`config.mk`:
```
export PLATFORM = asap7
export DESIGN_NAME = hdp_spi_sequencer_flat
export DESIGN_NICKNAME = d
export VERILOG_FILES = /design/src/rtl/hdp_spi_sequencer_if.sv /design/src/rtl/hdp_spi_sequencer.sv /design/src/flat_wrapper.sv
export SDC_FILE = /design/constraint.sdc
export NUM_CORES = 1
export LEC_CHECK = 0
export BUFFER_PORTS_ARGS = -buffer_cell BUFx2_ASAP7_75t_R
export CORE_UTILIZATION = 52
export CORNER = BC
export DETAILED_ROUTE_END_ITERATION = 12
export GPL_TIMING_DRIVEN = 0
export PLACE_DENSITY = 0.76
export SETUP_SLACK_MARGIN = 50.0
export SLEW_MARGIN = 10
export SYNTH_ARGS = -nofsm -noshare
export SYNTH_HDL_FRONTEND = slang
export SYNTH_SLANG_ARGS = --single-unit
```
`constraint.sdc`:
```
# times in ps, capacitances in fF
create_clock -name i_clock -period 260 [get_ports i_clock]
set_clock_uncertainty 15 [all_clocks]
set_input_delay 26 -clock i_clock [delete_from_list [all_inputs] [get_ports i_clock]]
set_output_delay 26 -clock i_clock [all_outputs]
set_load 5 [all_outputs]
```
`src/rtl/hdp_spi_sequencer_if.sv`:
```
// Host request/response port of the HDP SPI sequencer.
//   req_valid/req_ready : request handshake (accepted when both high)
//   req_write           : 1 = register write, 0 = register read
//   req_addr/req_wdata  : 7-bit HDP register address, 8-bit write data
//   rsp_valid           : one-cycle pulse per completed host transaction
//   rsp_rdata           : read data (8'hFF after a timed-out transfer)
// master = command logic side, slave = sequencer side.
interface hdp_spi_sequencer_if;
  logic       req_valid;
  logic       req_ready;
  logic       req_write;
  logic [6:0] req_addr;
  logic [7:0] req_wdata;
  logic       rsp_valid;
  logic [7:0] rsp_rdata;

  modport master (output req_valid, req_write, req_addr, req_wdata,
                  input  req_ready, rsp_valid, rsp_rdata);
  modport slave  (input  req_valid, req_write, req_addr, req_wdata,
                  output req_ready, rsp_valid, rsp_rdata);
endinterface

```
`src/rtl/hdp_spi_sequencer.sv`:
```
// HDP-1280-2 SPI sequencer. Sole driver of the SPI master's start/Tx lines.
// After reset (and after POWERUP_WAIT cycles) it plays INIT_LEN register
// writes from an external ROM, then serves single host read/writes.
//
// Ports:
//   i_clock, i_reset_n        : clock, async active-low reset
//   init_req                  : rising edge re-runs the init table
//   init_idx / init_entry     : ROM address out / {addr,data} entry in
//   init_done, err            : init completed cleanly / sticky error
//   host (slave modport)      : host request/response port
//   spi_enable, spi_start     : SPI master enable and start_transfer
//   spi_tx_upper/spi_tx_lower : Tx bytes ({rd,addr[6:0]}, data)
//   spi_rx_lower, spi_done    : Rx byte and completion pulse
//
// Optional build macro HDP_INIT_VERIFY_EN: every init write is read back
// and compared; a mismatch sets err and aborts init.
// GAP_CYCLES must be >= 2 (read data is captured during the gap).
module hdp_spi_sequencer #(
  parameter int INIT_LEN       = 16,
  parameter int POWERUP_WAIT   = 1000,
  parameter int GAP_CYCLES     = 200,
  parameter int TIMEOUT_CYCLES = 20000
) (
  input  logic        i_clock,
  input  logic        i_reset_n,
  input  logic        init_req,
  output logic [7:0]  init_idx,
  input  logic [15:0] init_entry,
  output logic        init_done,
  hdp_spi_sequencer_if.slave host,
  output logic        err,
  output logic        spi_enable,
  output logic        spi_start,
  output logic [7:0]  spi_tx_upper,
  output logic [7:0]  spi_tx_lower,
  input  logic [7:0]  spi_rx_lower,
  input  logic        spi_done
);

  typedef enum logic [2:0] {PWR_WAIT, FETCH, ISSUE, WAIT_DONE, GAP, IDLE} state_t;

  state_t      state;
  logic [31:0] cnt;        // shared by power-up wait, timeout and gap
  logic        init_req_d;
  logic        init_pend;  // edge seen while busy, serviced in IDLE
  logic        init_run;   // current transaction belongs to the init table
  logic        aborted;    // current transaction timed out
  logic        done_d;     // cycle after spi_done: Rx byte is sampled
  logic        is_read;
  logic [7:0]  rx_q;
`ifdef HDP_INIT_VERIFY_EN
  logic        vphase;     // current init transaction is the readback
  logic [7:0]  vdata;      // data written by the entry being verified
`endif

  logic init_edge, init_any, unused_entry_msb;
  assign init_edge = init_req & ~init_req_d;
  assign init_any  = init_pend | init_edge;
  // Init entries are always writes, so the top address bit is discarded.
  assign unused_entry_msb = init_entry[15];

  assign host.req_ready = (state == IDLE) && !init_any;

  always_ff @(posedge i_clock or negedge i_reset_n) begin
    if (!i_reset_n) begin
      state          <= PWR_WAIT;
      cnt            <= '0;
      init_req_d     <= 1'b0;
      init_pend      <= 1'b0;
      init_run       <= 1'b0;
      aborted        <= 1'b0;
      done_d         <= 1'b0;
      is_read        <= 1'b0;
      rx_q           <= '0;
      init_idx       <= '0;
      init_done      <= 1'b0;
      err            <= 1'b0;
      spi_enable     <= 1'b0;
      spi_start      <= 1'b0;
      spi_tx_upper   <= '0;
      spi_tx_lower   <= '0;
      host.rsp_valid <= 1'b0;
      host.rsp_rdata <= '0;
`ifdef HDP_INIT_VERIFY_EN
      vphase         <= 1'b0;
      vdata          <= '0;
`endif
    end else begin
      init_req_d     <= init_req;
      if (init_edge) init_pend <= 1'b1;
      host.rsp_valid <= 1'b0;
      done_d         <= 1'b0;
      if (done_d) rx_q <= spi_rx_lower;

      case (state)
        PWR_WAIT: begin
          if (cnt == 32'(POWERUP_WAIT - 1)) begin
            cnt        <= '0;
            spi_enable <= 1'b1;
            init_idx   <= '0;
            init_run   <= 1'b1;
            state      <= FETCH;
          end else begin
            cnt <= cnt + 32'd1;
          end
        end

        // Tx bytes are loaded here so they lead spi_start by one cycle.
        FETCH: begin
          spi_tx_upper <= {1'b0, init_entry[14:8]};
          spi_tx_lower <= init_entry[7:0];
          is_read      <= 1'b0;
`ifdef HDP_INIT_VERIFY_EN
          vdata        <= init_entry[7:0];
`endif
          state        <= ISSUE;
        end

        ISSUE: begin
          spi_start <= 1'b1;
          cnt       <= '0;
          state     <= WAIT_DONE;
        end

        WAIT_DONE: begin
          if (spi_done) begin
            spi_start <= 1'b0;
            cnt       <= '0;
            done_d    <= 1'b1;
            state     <= GAP;
          end else if (cnt == 32'(TIMEOUT_CYCLES - 1)) begin
            spi_start <= 1'b0;
            err       <= 1'b1;
            aborted   <= 1'b1;
            cnt       <= '0;
            state     <= GAP;
          end else begin
            cnt <= cnt + 32'd1;
          end
        end

        GAP: begin
          if (cnt != 32'(GAP_CYCLES - 1)) begin
            cnt <= cnt + 32'd1;
          end else begin
            cnt <= '0;
`ifdef HDP_INIT_VERIFY_EN
            vphase <= 1'b0;
`endif
            if (!init_run) begin
              host.rsp_valid <= 1'b1;
              if (aborted)      host.rsp_rdata <= 8'hFF;
              else if (is_read) host.rsp_rdata <= rx_q;
              state <= IDLE;
            end else if (aborted) begin
              init_run <= 1'b0;
              state    <= IDLE;
`ifdef HDP_INIT_VERIFY_EN
            end else if (!vphase) begin
              // Read back the address just written.
              vphase       <= 1'b1;
              is_read      <= 1'b1;
              spi_tx_upper <= {1'b1, spi_tx_upper[6:0]};
              spi_tx_lower <= 8'h00;
              state        <= ISSUE;
            end else if (rx_q != vdata) begin
              err      <= 1'b1;
              init_run <= 1'b0;
              state    <= IDLE;
`endif
            end else if (init_idx < 8'(INIT_LEN - 1)) begin
              init_idx <= init_idx + 8'd1;
              state    <= FETCH;
            end else begin
              init_run  <= 1'b0;
              init_done <= ~err;
              state     <= IDLE;
            end
          end
        end

        IDLE: begin
          aborted <= 1'b0;
          if (init_any) begin
            // A pending re-init wins over a same-cycle host request.
            init_pend <= 1'b0;
            init_done <= 1'b0;
            err       <= 1'b0;
            init_idx  <= '0;
            init_run  <= 1'b1;
            state     <= FETCH;
          end else if (host.req_valid) begin
            spi_tx_upper <= {~host.req_write, host.req_addr};
            spi_tx_lower <= host.req_write ? host.req_wdata : 8'h00;
            is_read      <= ~host.req_write;
            state        <= ISSUE;
          end
        end

        default: state <= PWR_WAIT;
      endcase
    end
  end

endmodule

```
`src/flat_wrapper.sv`:
```
// flat-port wrapper written by rule: the top's interface ports become plain ports
module hdp_spi_sequencer_flat 
#(
  parameter int INIT_LEN       = 16,
  parameter int POWERUP_WAIT   = 1000,
  parameter int GAP_CYCLES     = 200,
  parameter int TIMEOUT_CYCLES = 20000
)
  (i_clock, i_reset_n, init_req, init_idx, init_entry, init_done, err, spi_enable, spi_start, spi_tx_upper, spi_tx_lower, spi_rx_lower, spi_done, host_req_valid, host_req_write, host_req_addr, host_req_wdata, host_req_ready, host_rsp_valid, host_rsp_rdata);
  hdp_spi_sequencer_if host_i ();
  input  logic i_clock;
  input  logic i_reset_n;
  input  logic init_req;
  output logic [7:0] init_idx;
  input  logic [15:0] init_entry;
  output logic init_done;
  output logic err;
  output logic spi_enable;
  output logic spi_start;
  output logic [7:0] spi_tx_upper;
  output logic [7:0] spi_tx_lower;
  input  logic [7:0] spi_rx_lower;
  input  logic spi_done;
  input wire logic [$bits(host_i.req_valid)-1:0] host_req_valid;
  input wire logic [$bits(host_i.req_write)-1:0] host_req_write;
  input wire logic [$bits(host_i.req_addr)-1:0] host_req_addr;
  input wire logic [$bits(host_i.req_wdata)-1:0] host_req_wdata;
  output wire logic [$bits(host_i.req_ready)-1:0] host_req_ready;
  output wire logic [$bits(host_i.rsp_valid)-1:0] host_rsp_valid;
  output wire logic [$bits(host_i.rsp_rdata)-1:0] host_rsp_rdata;
  assign host_i.req_valid = host_req_valid;
  assign host_i.req_write = host_req_write;
  assign host_i.req_addr = host_req_addr;
  assign host_i.req_wdata = host_req_wdata;
  assign host_req_ready = host_i.req_ready;
  assign host_rsp_valid = host_i.rsp_valid;
  assign host_rsp_rdata = host_i.rsp_rdata;
  hdp_spi_sequencer #(.INIT_LEN(INIT_LEN), .POWERUP_WAIT(POWERUP_WAIT), .GAP_CYCLES(GAP_CYCLES), .TIMEOUT_CYCLES(TIMEOUT_CYCLES)) u_core (.i_clock(i_clock), .i_reset_n(i_reset_n), .init_req(init_req), .init_idx(init_idx), .init_entry(init_entry), .init_done(init_done), .host(host_i), .err(err), .spi_enable(spi_enable), .spi_start(spi_start), .spi_tx_upper(spi_tx_upper), .spi_tx_lower(spi_tx_lower), .spi_rx_lower(spi_rx_lower), .spi_done(spi_done));
endmodule
```
==> impl_metrics.toml, run 1 <==
[outcome]
failed_checks = "negative setup slack"
status = "finished with violations"

[power_and_ir_drop]
finalPower_mw = 2.25
peakVddDrop_mv = 8.24
total_leakage_power_nw = 57.7
power_per_cell_area_nw_per_um2 = 22700

[die]
dieArea_sq_um = 184
rows = 42
io_pins = 83
fp.dieW_um = 13.6
die-height_um = 13.6
core_sq_um = 130
start_util = 0.534

[synthesis]
synth_area_leaders = "DFFASRHQNx1 (46%), NAND2x1 (4.5%), AND2x2 (4.1%), AND3x1 (4.0%), OAI21x1 (3.9%)"
ys_ff_latch = 85
synth_top_area_cell = "DFFASRHQNx1"
syn_avg_cell_area_sq_um = 0.142
ys_warn_count = 1
synth_cell_type_count = 31
yosysSeqAreaShare = 0.463
synthDominantCellAreaShare = 0.463
syn_inst = 489
syn_area_sq_um = 69.6

[drt]
wl_um = 1700
vias = 6020
drc = 0
postRouteAntennaNets = 0
first_pass_iters = 4
wl_per_cell_um = 1.92
vias_per_cell = 6.81
drt_iter0_markers = 112

[critical_path]
cp.required_ps = 281
cp-end-kind = "flop"
critical_path_class = "reg -> reg"
cp_max_fo = 7
crit_arrival_ps = 306
startpoint_type = "flop"

[global_route]
busiest_layer = "M2"
grt_pass1_vias = 5509
grt_use_total = 0.112
grt_max_degree = 86
grt_overflow = 0
use_m3 = 0.235
use_m4 = 0.0209
grtUsagem2 = 0.254
grt_pass1_wl_um = 2650

[clock_tree]
insertion_delay_ps = 49
numCtsBuffers = 9
clkTransAtPathRegs_ps = 20
root_buffer = "BUFx4"
cts_tree = "done"
clockBufferDepth = 2
htree_levels = 3
clock-sinks = 85

[timing]
hold_viol = 0
slew_violations = 0
fmax_ghz = 3.51
rsz0062_at_grt = "true"
worstMarginPinSlew_ps = 51.8
period_needed_ps = 285
slew_headroom = 0.838
finalSetupViolCount = 53
timing.final.ws_setup_ps = -25.2
fin_tns_setup_ps = -940
fin_crit_sh = 1.10

[placed_design]
io_buffers = 80
hpwl_um = 1040
place_area_sq_um = 82.7
place_ws_ps = -44.8
place_congestion = 0.580

[run]
cap_violations = 0

[final_layout]
final_util = 0.761
final_area_sq_um = 99.2
synthToLayoutAreaGrowth_pct = 42.5
n_antenna_cell = 0
fill_cells = 605
drive_above_1_share = 0.455
final_nets = 841

[min_path]
hold_path_class = "in -> reg"
## per-stage QoR
step | instances | hold slack, ps
global placement | 737 | 15.2
floorplan | 573 | -5.90
CTS | 860 | 0.00928
global route | 884 | 0.0175
finish | 884 | 3.70
detailed placement | 737 | 15.3
## area by class of cell
class	count	area [sq um]	share of cell area
Sequential cell	85	32.2	0.325
Tie cell	85	3.72	0.0375
Buffer	26	2.73	0.0275
Tap cell	84	2.45	0.0247
Timing Repair Buffer	211	18.0	0.182
Clock inverter	5	0.423	0.00426
Clock buffer	10	1.09	0.0110
Inverter	54	2.45	0.0247
Multi-Input combinational cell	324	36.1	0.364
## Yosys cell counts
cell and count:
AND5x1 11, AO221x1 4, OR2x2 10, INVx1 54, AOI22x1 1, AOI21x1 14
NOR2x1 12, OR4x1 8, AO32x1 3, OA21x2 25, BUFx2 21, BUFx3 3
XOR2x2 14, AND2x2 33, NAND3x1 1, AOI211x1 2, OAI21x1 23, OAI22x1 4
BUFx6f 2, AO21x1 25, OR3x1 27, AND3x2 2, DFFASRHQNx1 85, NAND2x1 36
TIEHIx1 1, OR5x1 5, XNOR2x2 1, AND4x1 24, OA211x2 3, NOR3x1 3
AND3x1 32
## power breakdown
| part | leakage [nW] | switching [mW] | internal, mW |
|---|---|---|---|
| registers | 9.25 | 0.0878 | 0.544 |
| logic | 47.3 | 0.685 | 0.647 |
| clock network | 1.15 | 0.177 | 0.112 |
## timing repair
action	in CTS	in global routing
endpoints found under the setup margin	64	74
hold endpoints to repair	30	32
gates resized for setup	45	28
pin swaps	30	25
cloned	2	3
setup buffers	37	9
hold buffers	69	10
## sequential cells by signal (all words and copies together), names as in the netlist
| signal | count |
|---|---|
| u_core.cnt | 32 |
| u_core.host.rsp_rdata | 8 |
| u_core.init_idx | 8 |
| u_core.rx_q | 8 |
| u_core.spi_tx_lower | 8 |
| u_core.spi_tx_upper | 8 |
| u_core.state | 3 |
| u_core.aborted | 1 |
| u_core.done_d | 1 |
| u_core.err | 1 |
| u_core.host.rsp_valid | 1 |
| u_core.init_done | 1 |
| u_core.init_pend | 1 |
| u_core.init_req_d | 1 |
| u_core.init_run | 1 |
| u_core.spi_enable | 1 |
| u_core.spi_start | 1 |
## worst max-delay path: stages, from the launching register on
cell and delay (ps):
DFFASRHQNx1 41, BUFx3 15, OR5x1 35, OR5x1 40
OR5x1 41, BUFx6f 18, OR4x1 27, XOR2x2 24
AND2x2 14
## kinds of logic (layout without fill, tap and decap cells)
family          after synthesis  count (layout)  synth area share
compound gates              104             104             0.164
xor+xnor                     15              15            0.0345
simple gates                204             205             0.274
buf+inv                      80             306            0.0639
other cells                   1              85          0.000628
flops                        85              85             0.463
## placed cells by master (no fill, tap or decap), types with 9 or more instances in the layout
| cell type | Yosys | routed |
|---|---|---|
| BUFx2 | 21 | 164 |
| DFFASRHQNx1 | 85 | 85 |
| TIEHIx1 | 1 | 85 |
| INVx1 | 54 | 51 |
| BUFx3 | 3 | 43 |
| NAND2x1 | 36 | 33 |
| AND3x1 | 32 | 29 |
| OR3x1 | 27 | 26 |
| AO21x1 | 25 | 25 |
| OA21x2 | 25 | 25 |
| BUFx6f | 2 | 24 |
| AND4x1 | 24 | 23 |
| AND2x2 | 33 | 23 |
| OAI21x1 | 23 | 23 |
| AOI21x1 | 14 | 14 |
| XOR2x2 | 14 | 14 |
| AND2x4 | 0 | 10 |
| NOR2x1 | 12 | 10 |
| AND5x2 | 0 | 9 |
| OR2x2 | 10 | 9 |
| BUFx4 | 0 | 9 |
## routing by layer
metal  routed length [um]  up-vias
M7                      0        -
M6                      0        0
M5                     65        0
M4                    166       60
M3                    897      431
M2                    566     3304
M1                      -     2225
## path summary, 6_finish.rpt
| path | start | endpoint | slack, ps | cells after the start |
|---|---|---|---|---|
| min in group asynchronous | i_reset_n | u_core.spi_tx_upper[3] | 13 | 5 |
| worst max-delay path | u_core.cnt[0] | u_core.cnt[23] | -25 | 8 |
| max in group asynchronous | i_reset_n | u_core.spi_enable | 192 | 5 |
| worst max register to register | u_core.cnt[0] | u_core.cnt[23] | -25 | 8 |
| worst min-delay path | init_entry[12] | u_core.spi_tx_upper[4] | 4 | 4 |
| worst min register to register | u_core.rx_q[4] | u_core.rx_q[4] | 23 | 1 |
No activity file was read; power rests on OpenSTA's default activity.
==> inputs of run 2 (changes only) <==
--- a/config.mk
+++ b/config.mk
@@ -6,11 +6,11 @@
 export NUM_CORES = 1
 export LEC_CHECK = 0
 export BUFFER_PORTS_ARGS = -buffer_cell BUFx2_ASAP7_75t_R
-export CORE_UTILIZATION = 52
+export CORE_UTILIZATION = 45
 export CORNER = BC
 export DETAILED_ROUTE_END_ITERATION = 12
 export GPL_TIMING_DRIVEN = 0
-export PLACE_DENSITY = 0.76
+export PLACE_DENSITY = 0.68
 export SETUP_SLACK_MARGIN = 50.0
 export SLEW_MARGIN = 10
 export SYNTH_ARGS = -nofsm -noshare
==> run 2 against run 1 <==
Against the previous run:
- combinational power barely moved
- routed wire length barely moved
- sequential power barely moved
- critical endpoint is now u_core.cnt[29]
- global-route usage fell by 1.8 points
- final area rose by 0.75%
- largest cell class unchanged
- the run still ends with negative setup slack unresolved
- sequential share of layout area fell by 0.24 points
==> impl_metrics.toml, run 2 (synthesis results as in run 1) <==
[outcome]
status = "finished with violations"
failed_checks = "negative setup slack"

[clock_tree]
cts_tree = "done"
clock-sinks = 85
root_buffer = "BUFx4"
insertion_delay_ps = 50
htree_levels = 3
numCtsBuffers = 9
clkTransAtPathRegs_ps = 23
clockBufferDepth = 2

[power_and_ir_drop]
peakVddDrop_mv = 5.98
finalPower_mw = 2.25
power_per_cell_area_nw_per_um2 = 22500
total_leakage_power_nw = 58.3

[critical_path]
critPathMaxStageDelay_ps = 45
path_common_cell = "OR5x1"
cp.required_ps = 282
crit_slowest_cell = "DFFASRHQNx1"
startpoint_type = "flop"
r2r_slack_ps = -22
crit_chain = "BUFx6f > OR5x1 > OR5x1 > OR5x1 > BUFx6f > OR4x1 > XOR2x2 > AND2x2"
crit_arrival_ps = 304
worstReg2RegEnd = "u_core.cnt[29]"
cp_max_fo = 7
cp-end-kind = "flop"
critical_path_class = "reg -> reg"
reg2reg_from = "u_core.cnt[3]"
r2r_cells = 8

[die]
core_sq_um = 150
io_pins = 83
start_util = 0.463
rows = 45
die-height_um = 14.4
fp.dieW_um = 14.4
dieArea_sq_um = 208

[global_route]
grt_pass1_vias = 5403
grt_overflow = 0
grt_pass1_wl_um = 2560
grt_use_total = 0.0942
grt_max_degree = 86

[drt]
wl_um = 1700
wl_m2_um = 601
drc = 0
vias = 5896
m3RoutedLength_um = 869
drt_iter0_markers = 162
first_pass_iters = 4
wl_per_cell_um = 1.88
dr_wl_m4_um = 135
vias_per_cell = 6.54
postRouteAntennaNets = 0

[timing]
fin_tns_setup_ps = -191
worstMarginPinSlew_ps = 70.2
slew_headroom = 0.781
finalSetupViolCount = 15
slew_violations = 0
period_needed_ps = 282
timing.final.ws_setup_ps = -21.8
rsz0062_at_grt = "true"
fin_crit_sh = 1.08
fmax_ghz = 3.55
hold_viol = 0

[min_path]
hold_path_class = "in -> reg"
hold_start = "spi_rx_lower[5]"
hold_path_end = "u_core.rx_q[5]"
hold_depth = 6

[final_layout]
largest_register_ffs = 32
drive_above_1_share = 0.462
final_common_cell = "BUFx2"
final_util = 0.665
final_nets = 852
n_antenna_cell = 0
final_cell_mix = "BUFx2 (167), DFFASRHQNx1 (85), TIEHIx1 (85)"
synthToLayoutAreaGrowth_pct = 43.6
largest-register = "u_core.cnt"
ff_latch_area_sq_um = 32.2
fill_cells = 783
multi_input_area_sq_um = 35.5

[placed_design]
hpwl_um = 1060
place_congestion = 0.587
io_buffers = 80
place_ws_ps = -46.0

[run]
cap_violations = 0
-- run 2: cell types whose count changed in the layout (fill, tap and decap cells not counted), moves of 2 or more --
cell          before  now
BUFx4f             1    4
AND2x2            23   30
BUFx6f            24   21
BUFx3             43   52
AND2x4            10    3
CKINVDCx5p33       0    2
BUFx2            164  167
-- run 2: area by class of cell --
class                   count  share of cell area
plain buffers              26              0.0295
clock buffers               9             0.00919
clock inverters             7              0.0109
inverters                  54              0.0245
multi-input cells         324               0.355
flip-flops and latches     85               0.322
well taps                  90              0.0263
tie cells                  85              0.0372
repair buffers            222               0.185
-- run 2: per-layer routing --
metal / part of all wire / GRT usage / vias up
M6: 0 / 0 / 0
M1: - / - / 2247
M3: 0.51 / 0.191 / 349
M7: 0 / 0 / -
M4: 0.080 / 0.0160 / 76
M2: 0.35 / 0.212 / 3222
M5: 0.053 / 0.0424 / 2
-- run 2: per-stage QoR --
stage / instances / hold WS, ps / instance area [sq um]
after CTS: 870 / 2.46 / 95.2
after floorplan: 573 / -5.90 / 74.4
after detailed placement: 743 / 15.5 / 82.8
final: 902 / 4.92 / 100
after global routing: 902 / 3.59 / 100
after global placement: 743 / 15.1 / 82.8
-- run 2: worst max-delay path by stage --
stage                     depth (start not counted)           from  slack, ps             end
final                                             8  u_core.cnt[3]        -22  u_core.cnt[29]
after CTS                                         8  u_core.cnt[3]        -23  u_core.cnt[29]
after detailed placement                          8  u_core.cnt[0]        -46  u_core.cnt[25]
after floorplan                                   8  u_core.cnt[0]        -32  u_core.cnt[29]
after global placement                            8  u_core.cnt[3]        -44  u_core.cnt[29]
after global routing                              8  u_core.cnt[3]        -25  u_core.cnt[29]
-- run 2: repair_timing --
action	CTS	global route
resized for setup	40	26
endpoints found under the hold margin	30	20
endpoints found under the setup margin	64	74
gates cloned	1	3
pin swaps	19	31
hold buffers	78	4
setup buffers	32	23
-- run 2: critical path, delay by kind of cell, from the launching register on --
family | cells | cell delay [ps]
AND/OR/NAND/NOR | 5 | 150
flip-flops | 1 | 45
buffers and inverters | 2 | 33
XOR/XNOR | 1 | 24
-- run 2: power breakdown --
part / switching [mW] / leakage, nW / internal [mW]
clock: 0.202 / 1.22 / 0.104
combinational: 0.676 / 47.9 / 0.639
sequential: 0.0865 / 9.25 / 0.543
total: 0.965 / 58.3 / 1.29
==> inputs of run 3 (changes only) <==
--- a/config.mk
+++ b/config.mk
@@ -9,7 +9,6 @@
 export CORE_UTILIZATION = 45
 export CORNER = BC
 export DETAILED_ROUTE_END_ITERATION = 12
-export GPL_TIMING_DRIVEN = 0
 export PLACE_DENSITY = 0.68
 export SETUP_SLACK_MARGIN = 50.0
 export SLEW_MARGIN = 10
==> constraint.sdc (replaced) <==
# times in ps, capacitances in fF
create_clock -name i_clock -period 260 [get_ports i_clock]
set_clock_uncertainty 15 [all_clocks]
set_input_delay 39 -clock i_clock [delete_from_list [all_inputs] [get_ports i_clock]]
set_output_delay 39 -clock i_clock [all_outputs]
set_load 5 [all_outputs]
==> run 3 against run 2 <==
Against the previous run:
- the flow still finishes with violations (negative setup slack)
- combinational power shrank 8%
- die area is the same
- sequential cell count is the same
- global-route usage shrank 0.31 points
- cell count shrank 4.2%
- register-to-register slack gained 16 ps
- utilization shrank 2.4 points
- non-clock buffer count shrank 36
- largest cell class unchanged
==> impl_metrics.toml, run 3 (synthesis results as in run 1) <==
[clock_tree]
htree_levels = 3
clock-sinks = 85
clkTransAtPathRegs_ps = 19
root_buffer = "BUFx4"
cts_tree = "done"
numCtsBuffers = 9
insertion_delay_ps = 49
clockBufferDepth = 2

[power_and_ir_drop]
total_leakage_power_nw = 57.6
power_per_cell_area_nw_per_um2 = 22400
peakVddDrop_mv = 6.40

[critical_path]
cp_max_fo = 8
critPathMaxStageDelay_ps = 51
r2r_cells = 6
crit_arrival_ps = 286
critical_path_class = "reg -> reg"
critPathTopFamily = "simple AND/OR/NAND/NOR gates"
crit_chain = "OR5x1 > OR5x1 > OR5x2 > OR4x1 > XOR2x2 > AND2x2"
crit_slowest_cell = "OR5x2"
worstReg2RegEnd = "u_core.cnt[23]"
worst-path-buf-inv = 0
reg2reg_from = "u_core.cnt[0]"
setup.worst_path.start = "u_core.cnt[0]"
cp.depth = 6
cp-end-kind = "flop"
crit_end = "u_core.cnt[23]"
r2r_slack_ps = -6
cp.required_ps = 281
startpoint_type = "flop"
path_common_cell = "OR5x1"

[final_layout]
largest_register_ffs = 32
final_cell_mix = "BUFx2 (117), DFFASRHQNx1 (85), TIEHIx1 (85)"
n_antenna_cell = 0
final_area_sq_um = 96.4
drive_above_1_share = 0.446
synthToLayoutAreaGrowth_pct = 38.4
largest-register = "u_core.cnt"
final_nets = 815
final_common_cell = "BUFx2"

[timing]
fmax_ghz = 3.76
slew_violations = 0
slew_headroom = 0.619
worstMarginPinSlew_ps = 122
timing.final.ws_setup_ps = -5.76
finalSetupViolCount = 4
fin_crit_sh = 1.02
rsz0062_at_grt = "true"
period_needed_ps = 266
hold_viol = 0

[drt]
wl_um = 1580
vias_per_cell = 6.56
wl_per_cell_um = 1.83
postRouteAntennaNets = 0
drc = 0
drt_iter0_markers = 111
first_pass_iters = 4
vias = 5667

[global_route]
grt_pass1_vias = 5256
grt_overflow = 0
grt_use_total = 0.0911
grt_max_degree = 38
grt_pass1_wl_um = 2490

[placed_design]
hpwl_um = 1100
io_buffers = 81
place_area_sq_um = 84.5
place_ws_ps = -5.73
place_congestion = 0.566

[die]
die-height_um = 14.4
rows = 45
io_pins = 83
core_sq_um = 150
start_util = 0.463
dieArea_sq_um = 208
fp.dieW_um = 14.4

[outcome]
status = "finished with violations"
failed_checks = "negative setup slack"

[min_path]
hold_path_class = "in -> reg"

[run]
cap_violations = 0
==> run 3: changes by cell type in the layout (fill, tap and decap cells not counted), moves of 3 or more <==
cell | before | now
BUFx3 | 52 | 74
INVx2 | 2 | 5
BUFx2 | 167 | 117
BUFx6f | 21 | 17
==> run 3: worst min-delay path by stage <==
stage | slack, ps | to | depth (start not counted) | start
2_1_floorplan | 7 | u_core.aborted | 0 | i_reset_n
3_3_place_gp | 23 | u_core.rx_q[0] | 1 | u_core.rx_q[0]
3_5_place_dp | 23 | u_core.rx_q[0] | 1 | u_core.rx_q[0]
4_1_cts | 0.004 | u_core.spi_tx_upper[2] | 3 | init_entry[10]
5_1_grt | 0.1 | u_core.spi_tx_lower[7] | 3 | init_entry[7]
6_report | 3 | u_core.spi_tx_upper[1] | 3 | init_entry[9]
==> run 3: layout make-up <==
type	instances	area, sq um
clock buffers	11	1.27
tie cells	85	3.72
repair buffers	212	18.0
multi-input cells	323	35.7
fillers	795	53.9
clock inverters	4	0.379
well taps	90	2.62
inverters	54	2.43
flip-flops and latches	85	32.2
==> run 3: stage by stage <==
step	instances	TNS [ps]	power [mW]	hold slack, ps	utilization
after floorplan	573	-253	1.47	7.10	-
after global placement	760	-18.7	1.65	22.5	0.562
after detailed placement	760	-21.3	1.66	22.6	0.562
after CTS	841	-14.2	2.07	0.00357	0.622
after global routing	864	-61.8	2.22	0.114	0.641
final	864	-20.0	2.16	3.38	0.641
==> run 3: repair_timing <==
| action | in CTS | in global routing |
|---|---|---|
| endpoints found under the hold margin | 41 | 5 |
| setup buffers | 34 | 15 |
| cloned | 0 | 3 |
| pin swaps | 28 | 41 |
| endpoints found under the setup margin | 70 | 68 |
| gates resized for setup | 28 | 22 |
| hold buffers | 32 | 5 |
==> run 3: metal layers <==
layer | vias to the layer above | GRT usage | routed length (um)
M1 | 2168 | - | -
M2 | 3113 | 0.202 | 580
M3 | 326 | 0.190 | 808
M4 | 60 | 0.0209 | 128
M5 | 0 | 0.0316 | 67
M6 | 0 | 0 | 0
M7 | - | 0 | 0
==> run 3: power by group <==
| part | leakage [nW] | total, mW | switching [mW] | internal [mW] |
|---|---|---|---|---|
| logic | 47.1 | 1.22 | 0.644 | 0.573 |
| clock network | 1.28 | 0.307 | 0.179 | 0.128 |
| registers | 9.25 | 0.631 | 0.0874 | 0.544 |
==> run 3: tightest hold or removal path, delay by kind of cell <==
family,cells,cell delay (ps)
AOI/OAI and AO/OA,2,30
buffers and inverters,1,11
